### src/rtl/tx_lane_framer.sv
// Four-lane transmit framer: wraps payload bytes as COM, STP, striped DATA, END
// and shifts each 8-bit symbol out MSB-first, one bit per enabled clock.
//
// state   | meaning
// --------+---------------------------------------------------------------
// IDLE    | idle symbol on all lanes, waiting for a buffered payload byte
// COM     | comma symbol on all lanes
// STP     | start-of-packet symbol on all lanes
// DATA    | data group (or SKP while the group is incomplete)
// END     | end-of-packet symbol on all lanes
module tx_lane_framer #(
    parameter logic [7:0] IDLE_SYM = 8'h7C,
    parameter logic [7:0] COM_SYM  = 8'hBC,
    parameter logic [7:0] STP_SYM  = 8'hFB,
    parameter logic [7:0] END_SYM  = 8'hFD,
    parameter logic [7:0] PAD_SYM  = 8'hF7,
    parameter logic [7:0] SKP_SYM  = 8'h1C
) (
    input  logic       clk,
    input  logic       reset,
    input  logic       enb,
    input  logic [7:0] data_in,
    input  logic       valid,
    input  logic       last,
    output logic       ready,
    output logic       L0,
    output logic       L1,
    output logic       L2,
    output logic       L3,
    output logic [3:0] S
);

    localparam logic [2:0] ST_IDLE = 3'd0;
    localparam logic [2:0] ST_COM  = 3'd1;
    localparam logic [2:0] ST_STP  = 3'd2;
    localparam logic [2:0] ST_DATA = 3'd3;
    localparam logic [2:0] ST_END  = 3'd4;

    localparam logic [3:0] S_IDLE = 4'd0;
    localparam logic [3:0] S_COM  = 4'd1;
    localparam logic [3:0] S_STP  = 4'd2;
    localparam logic [3:0] S_DATA = 4'd3;
    localparam logic [3:0] S_END  = 4'd4;
    localparam logic [3:0] S_SKP  = 4'd5;

    logic [2:0] state;
    logic [2:0] state_nxt;
    logic [3:0] s_nxt;
    logic [2:0] bitcnt;
    logic [7:0] sr      [4];
    logic [7:0] sym_nxt [4];
    logic [7:0] grp     [4];
    logic [2:0] count;
    logic       closed;
    logic       final_grp;
    logic       final_nxt;
    logic       load_group;
    logic       boundary;
    logic       complete;
    logic       accept;

    assign boundary = enb && (bitcnt == 3'd7);
    assign complete = (count == 3'd4) || closed;
    // Reset is folded in so ready drops the moment reset asserts.
    assign ready    = reset && enb && (count < 3'd4) && !closed;
    assign accept   = valid && ready;

    assign L0 = sr[0][7];
    assign L1 = sr[1][7];
    assign L2 = sr[2][7];
    assign L3 = sr[3][7];

    always_comb begin
        state_nxt  = state;
        s_nxt      = S;
        final_nxt  = final_grp;
        load_group = 1'b0;
        for (int k = 0; k < 4; k++) sym_nxt[k] = IDLE_SYM;
        case (state)
            ST_IDLE: begin
                if (count != 3'd0) begin
                    state_nxt = ST_COM;
                    s_nxt     = S_COM;
                    for (int k = 0; k < 4; k++) sym_nxt[k] = COM_SYM;
                end else begin
                    s_nxt = S_IDLE;
                end
            end
            ST_COM: begin
                state_nxt = ST_STP;
                s_nxt     = S_STP;
                for (int k = 0; k < 4; k++) sym_nxt[k] = STP_SYM;
            end
            ST_STP, ST_DATA: begin
                state_nxt = ST_DATA;
                if (state == ST_DATA && final_grp) begin
                    state_nxt = ST_END;
                    s_nxt     = S_END;
                    final_nxt = 1'b0;
                    for (int k = 0; k < 4; k++) sym_nxt[k] = END_SYM;
                end else if (complete) begin
                    load_group = 1'b1;
                    s_nxt      = S_DATA;
                    final_nxt  = closed;
                    for (int k = 0; k < 4; k++)
                        sym_nxt[k] = (count > 3'(k)) ? grp[k] : PAD_SYM;
                end else begin
                    s_nxt = S_SKP;
                    for (int k = 0; k < 4; k++) sym_nxt[k] = SKP_SYM;
                end
            end
            ST_END: begin
                state_nxt = ST_IDLE;
                s_nxt     = S_IDLE;
            end
            default: begin
                state_nxt = ST_IDLE;
                s_nxt     = S_IDLE;
            end
        endcase
    end

    always_ff @(posedge clk or negedge reset) begin
        if (!reset) begin
            state     <= ST_IDLE;
            S         <= S_IDLE;
            bitcnt    <= 3'd0;
            final_grp <= 1'b0;
            for (int k = 0; k < 4; k++) sr[k] <= IDLE_SYM;
        end else if (enb) begin
            if (boundary) begin
                state     <= state_nxt;
                S         <= s_nxt;
                final_grp <= final_nxt;
                bitcnt    <= 3'd0;
                for (int k = 0; k < 4; k++) sr[k] <= sym_nxt[k];
            end else begin
                bitcnt <= bitcnt + 3'd1;
                for (int k = 0; k < 4; k++) sr[k] <= {sr[k][6:0], 1'b0};
            end
        end
    end

    // A byte arriving on the edge a group is loaded starts the fresh buffer.
    always_ff @(posedge clk or negedge reset) begin
        if (!reset) begin
            count  <= 3'd0;
            closed <= 1'b0;
            for (int k = 0; k < 4; k++) grp[k] <= 8'h00;
        end else if (load_group && boundary) begin
            count  <= {2'b00, accept};
            closed <= accept && last;
            if (accept) grp[0] <= data_in;
        end else if (accept) begin
            grp[count[1:0]] <= data_in;
            count           <= count + 3'd1;
            closed          <= last;
        end
    end

endmodule

### config.mk
export PLATFORM = asap7
export DESIGN_NAME = tx_lane_framer
export DESIGN_NICKNAME = d
export VERILOG_FILES = /design/src/rtl/tx_lane_framer.sv
export SDC_FILE = /design/constraint.sdc
export NUM_CORES = 1
export LEC_CHECK = 0
export BUFFER_PORTS_ARGS = -buffer_cell BUFx2_ASAP7_75t_R
export CAP_MARGIN = 25
export CORE_AREA = 1 1 15.5 11.4
export CORNER = BC
export DETAILED_ROUTE_END_ITERATION = 12
export DIE_AREA = 0 0 16.5 12.4
export GPL_TIMING_DRIVEN = 0
export PLACE_DENSITY_LB_ADDON = 0.08
export SLEW_MARGIN = 25
export SYNTH_ARGS = -nofsm -noshare
export SYNTH_HDL_FRONTEND = slang
export SYNTH_SLANG_ARGS = --single-unit
### constraint.sdc
# times in ps, capacitances in fF
create_clock -name clk -period 170 [get_ports clk]
set_input_delay 34 -clock clk [delete_from_list [all_inputs] [get_ports clk]]
set_output_delay 34 -clock clk [all_outputs]
set_load 5 [all_outputs]
## Yosys cells after proc, flatten, opt, wreduce, memory -nomap -nowiden

Index checks and enable logic that the tools add are counted.

| storage, ports and cells | value |
|---|---|
| register bits after elaboration | 79 |
| bits in latches | 0 |
| RAM bits | 0 |
| bits in read-only memories | 0 |
| bits of input ports | 13 |
| output and inout bits | 9 |
| word-level logic and storage cells | 83 |
| memories | 0 |

| operators by class | value |
|---|---|
| add/sub/neg operators | 2 |
| multipliers | 0 |
| div/mod/pow operators | 0 |
| $lt $le $gt $ge | 7 |
| equality and inequality tests | 6 |
| shifts and indexed selects | 0 |
| mux-type cells | 32 |
| bitwise logic cells | 2 |
| reductions and logical operators | 20 |

Operators with widths:

| kind | number |
|---|---|
| 32-bit 2-to-1 mux | 5 |
| 32-bit one-hot mux with 3 select lines | 1 |
| 8-bit 2-to-1 mux | 7 |
| 32-bit bitwise mux | 1 |
| 3-bit 2-to-1 mux | 7 |
| 8-bit demux with 2-bit select | 1 |
| 4-bit one-hot mux with 3 select lines | 1 |
| 1-bit logical AND | 9 |
| 3-bit one-hot mux with 3 select lines | 1 |
| 1-bit 2-to-1 mux | 8 |
| 3-bit by 1-bit adder with 3-bit output (second input constant) | 2 |
| 3-bit by 2-bit == test with 1-bit output (second input constant) | 2 |
| 3-bit == test (second input constant) | 2 |
| 3-bit by 1-bit > comparator with 1-bit output (second input constant) | 2 |
| 3-bit by 2-bit > comparator with 1-bit output (second input constant) | 2 |
| 2-bit AND reduction | 2 |
| 4-bit AND reduction | 1 |
| 2-bit nonzero test | 2 |
| 3-bit by 1-bit == test with 1-bit output (second input constant) | 1 |
| 3-bit greater-or-equal comparator (second input constant) | 1 |
| 3-bit zero test | 1 |
| 3-bit by 1-bit < comparator with 1-bit output (second input constant) | 1 |
| 3-bit < comparator (second input constant) | 1 |
| 2-bit inverter with 3-bit output | 1 |
| 7 further kinds | 7 |

## Logic depth before layout (Yosys ltp)

| logic depth | value |
|---|---|
| depth after elaboration | 8 |
| depth in mapped cells | 7 |
| gate-level depth less buffers | 5 |

## Worst setup path before layout

OpenSTA, ideal clock, no wires.

| timing | value |
|---|---|
| kind | reg2reg |
| start | register closed |
| end | register grp[5] in the netlist's numbering |
| arrival time | 191.7 ps |
| data required time | 164.8 ps |
| setup slack | -27.0 ps |
| stages on the path, launching flop included | 8 |
| buffers on the path | 2 |
| period minus slack after synthesis | 197.0 ps |
| path through | DFFASRHQNx1 > AND4x2 > AND2x4 > AND3x1 > BUFx6f > BUFx12f > NOR2x1 > AO21x2 |

RTL lines:

| item | RTL line | text |
|---|---|---|
| from (decl) | 54 | `logic closed;` |
| from (signal assigned) | 152 | `closed <= accept && last;` |
| from (signal assigned) | 157 | `closed <= last;` |
| 1-bit zero test | 65 | `assign ready = reset && enb && (count < 3'd4) && !closed;` |
| 1-bit logical AND | 65 |  |
| named net ready | 25 | `output logic ready,` |
| 1-bit logical AND | 66 | `assign accept = valid && ready;` |
| 2-bit AND reduction (no source line) | - |  |
| to (signal, indexed assignment) | 155 | `grp[count[1:0]] <= data_in;` |
| to (decl) | 52 | `logic [7:0] grp [4];` |

The timed path passes the listed nets, and every way through them passes these cells.
A chain may end at the register's enable or synchronous reset.

## Worst setup path in the final report

| timing | value |
|---|---|
| start | register closed |
| end | register grp[5] in the netlist's numbering |

| on the way | value |
|---|---|
| cells in the longest elaborated chain, start to end | 7 |

Ends and longest elaborated chain:

| item | RTL line | text |
|---|---|---|
| 1-bit logical OR | 63 | `assign complete = (count == 3'd4) \|\| closed;` |
| 1-bit 2-to-1 mux | 101 | `end else if (complete) begin` |
| 1-bit 2-to-1 mux | 96 | `if (state == ST_DATA && final_grp) begin` |
| 1-bit 2-to-1 mux | 79 | `case (state)` |
| 1-bit logical AND | 150 | `end else if (load_group && boundary) begin` |
| 1-bit inverter (no source line) | - |  |
| 2-bit AND reduction (no source line) (*) | - |  |

Every way passes the cells marked *; elsewhere a longest branch is shown, timed or not.

==> results.md <==
- Top cells by area, synth: DFFASRHQNx1 (51%), AO21x1 (8.9%), NOR2x1 (5.3%)
- Crit-path max FO: 6
- CTS max path bufs: 2
- PwrDens: 46290 mW/mm^2
- Total Routing Usage GR: 0.08613
- Synth Flop Type: DFFASRHQNx1
- Compound-cell area share of the yosys netlist: 0.2478
- Reg2reg start: closed
- Count of state elements after synthesis: 78
- GP Congestion: 0.5889
- Syn Area/Cell: roughly 0.16 sq um
- M2 wire length: 657 microns
- Synth top cells by count: DFFASRHQNx1 (78), AO21x1 (59), NOR2x1 (35), INVx1 (29), OA21x2 (21)
- Avg WL per Cell: 2.293 microns
- RSZ-0062 raised after global routing: true
- CP required: 214 ps
- Xor/xnor share of the synthesized area: 0.008335
- Distinct cell type count after synthesis: 33
- Most common cell in the netlist: DFFASRHQNx1
- Area leader, netlist: DFFASRHQNx1
- Drt pass-1 iters: 4
- Vias in the first global route: approximately 3600
- I/O Pins: 22
- Largest family of logic cells by synthesized area: compound AO/OA/AOI/OAI gates
- Synthesized area: 57.72 sq um
- Failing checks: negative setup slack
- WS Path Type: reg2reg
- Core area: 148.5 sq um
- Final worst setup slack: -10.30 ps
- Cts bufs inserted: 9
- Initial Utilization: 0.3887
- HP Class: in2async
- Asr flop ratio synth: 1.000
- DRT iter0 DRCs: roughly 140
- Fmax: 5546 MHz
- Setup Skew: 2.814 ps
- H-Tree Depth: 3
- Fin Hold WS: 6.766 ps
- Clock slew seen by the registers of the worst setup and hold paths: 19 ps
- Row count: 38
- First-pass GRT wire length: around 2.1 mm
- Final period util: 1.061
- Global route overflow: 0
- Slew Limit Headroom: 0.7558
- Final Setup Violations: 51
- Share of layout cells above drive strength 1: 0.3561
- Crit path DAT: 225 ps
- NumNets Final: around 540
- Post-Route WL: around 1.4 mm
- Final Hold Viols: 0
- Yosys warnings: 1
- Leak: 41.03 nW
- Via density: between 6 and 7
- Reg2reg path depth: 7
- M4 wire len: 88 microns
- DRC Markers: 0
- Post-Synthesis Cells: 370
- Final ANT Viol Nets: 0
- TritonCTS clock tree: done
- Critical path startpoint category: flip-flop
- Layout area overhead: 28.14%
- Antenna Cells: 0
- Fin crit period: 180.3 ps
- M3 wire len: 618 microns
- Chip height: about 12 microns
- Seq/Total Area, Yosys: 0.5123
- Placed wire-length estimate: 943.7 microns
- Adder-Cell Fraction of Synth Area: 0
- Slew @ Worst Pin: 78.13 ps
- Run status: finished with violations
- Die area: 204.6 sq um
- Critical Path Sink Type: flip-flop
- Total number of vias: approximately 4200
- Fillcell total: approximately 800
- Pins Over Slew Limit: 0
- Max rail drop VDD: 9.245 mV
- Clock sink count: 78
- Reg2Reg Capture Point: grp[5]
- Root Driver: BUFx4
- Port Buffer Count: 20
- Simple-gate share of the synthesized area: 0.1556
- R2R Setup Slk: -10 ps
- Largest net degree at the start of global routing: 32
- Sum Neg Setup Slack: -315.4 ps
- Share of the synthesized area in the top cell type: 0.5123
- Die W: ~17 microns
- Later-pin clock latency in the skew report: 48 ps
- Pwr Total: 3.424 mW
- Maxcap violations: 0
flip-flops by register name, indices dropped and copies added (netlist names):
signal     flops
L0             1
L1             1
L2             1
L3             1
S              3
bitcnt         3
closed         1
count          3
final_grp      1
grp           32
sr            28
state          3
worst max-delay path, cell delays in order, from the launching register on:
cell         delay (ps)
DFFASRHQNx1          47
AND4x2               32
AND2x4               17
AND3x1               21
BUFx6f               17
BUFx12f              14
NOR2x2                7
AO21x2               18
cells in the final DEF, fill, tap and decap left out, drive strengths merged, types with 13 or more instances in the layout:
cell,netlist,layout
AO21,67,67
NOR2,35,35
OAI22,13,13
BUF,26,103
DFFASRHQN,78,78
AND2,13,13
OA21,21,21
INV,29,33
AND3,15,15
TIEHI,1,78
cell type report:
| type | instances | area (sq um) | share of cell area |
|---|---|---|---|
| inverter | 29 | 1.327 | 0.01794 |
| buffer | 25 | 3.339 | 0.04514 |
| sequential | 78 | 29.57 | 0.3998 |
| tie | 79 | 3.455 | 0.04672 |
| clock inverter | 4 | 0.3062 | 0.004140 |
| clock buffer | 12 | 1.618 | 0.02188 |
| multi-input combinational | 235 | 25.35 | 0.3428 |
| timing repair buffer | 66 | 6.780 | 0.09166 |
| tap | 76 | 2.216 | 0.02996 |
routing by layer:
metal | share of wire | vias up | GRT usage
M4 | 0.064 | 20 | 0.02418
M7 | 0 | - | 0
M3 | 0.45 | 189 | 0.1505
M6 | 0 | 0 | 0
M5 | 0.015 | 0 | 0.01803
M2 | 0.47 | 2463 | 0.2343
M1 | - | 1504 | -
stage by stage:
step | cell area, sq um | utilization | setup WS (ps) | std cells
after detailed placement | 65.65 | 0.4422 | -41.33 | 545
after global placement | 65.00 | 0.4377 | -141.5 | 543
after floorplan | 61.32 | - | -23.49 | 447
after global routing | 73.96 | 0.4981 | -12.78 | 604
after CTS | 72.07 | 0.4854 | -8.026 | 596
final | 73.96 | 0.4981 | -10.30 | 604
kinds of logic (layout without fill, tap and decap cells):
group                     after synthesis  after routing
other                                   2             79
and+or+nand+nor                        99             99
AOI/OAI and AO/OA                     133            133
DFF                                    78             78
xor gates and xnor gates                3              3
buffers and inverters                  55            136
worst max-delay path by stage:
| stage | startpoint | slack, ps | endpoint | cells past startpoint |
|---|---|---|---|---|
| 2_1_floorplan | closed | -23 | grp[5] | 7 |
| 3_3_place_gp | reset | -142 | grp[9] | 8 |
| 3_5_place_dp | reset | -41 | grp[10] | 8 |
| 4_1_cts | count[2] | -8 | sr[10] | 6 |
| 5_1_grt | count[2] | -13 | ready | 2 |
| 6_report | closed | -10 | grp[5] | 7 |
timing repair:
action                                  in CTS  in global routing
cloned                                       2                  1
pin swaps                                   10                 10
setup buffers                               22                  8
hold buffers                                11                  0
endpoints found under the setup margin      72                 68
hold endpoints to repair                    45                  0
resized for setup                           27                 26
power by group:
group | switching, mW | internal [mW]
registers | 0.261 | 1.11
logic | 0.743 | 0.803
clock network | 0.255 | 0.257
total | 1.26 | 2.17
Power figures use the tool's default switching activity.
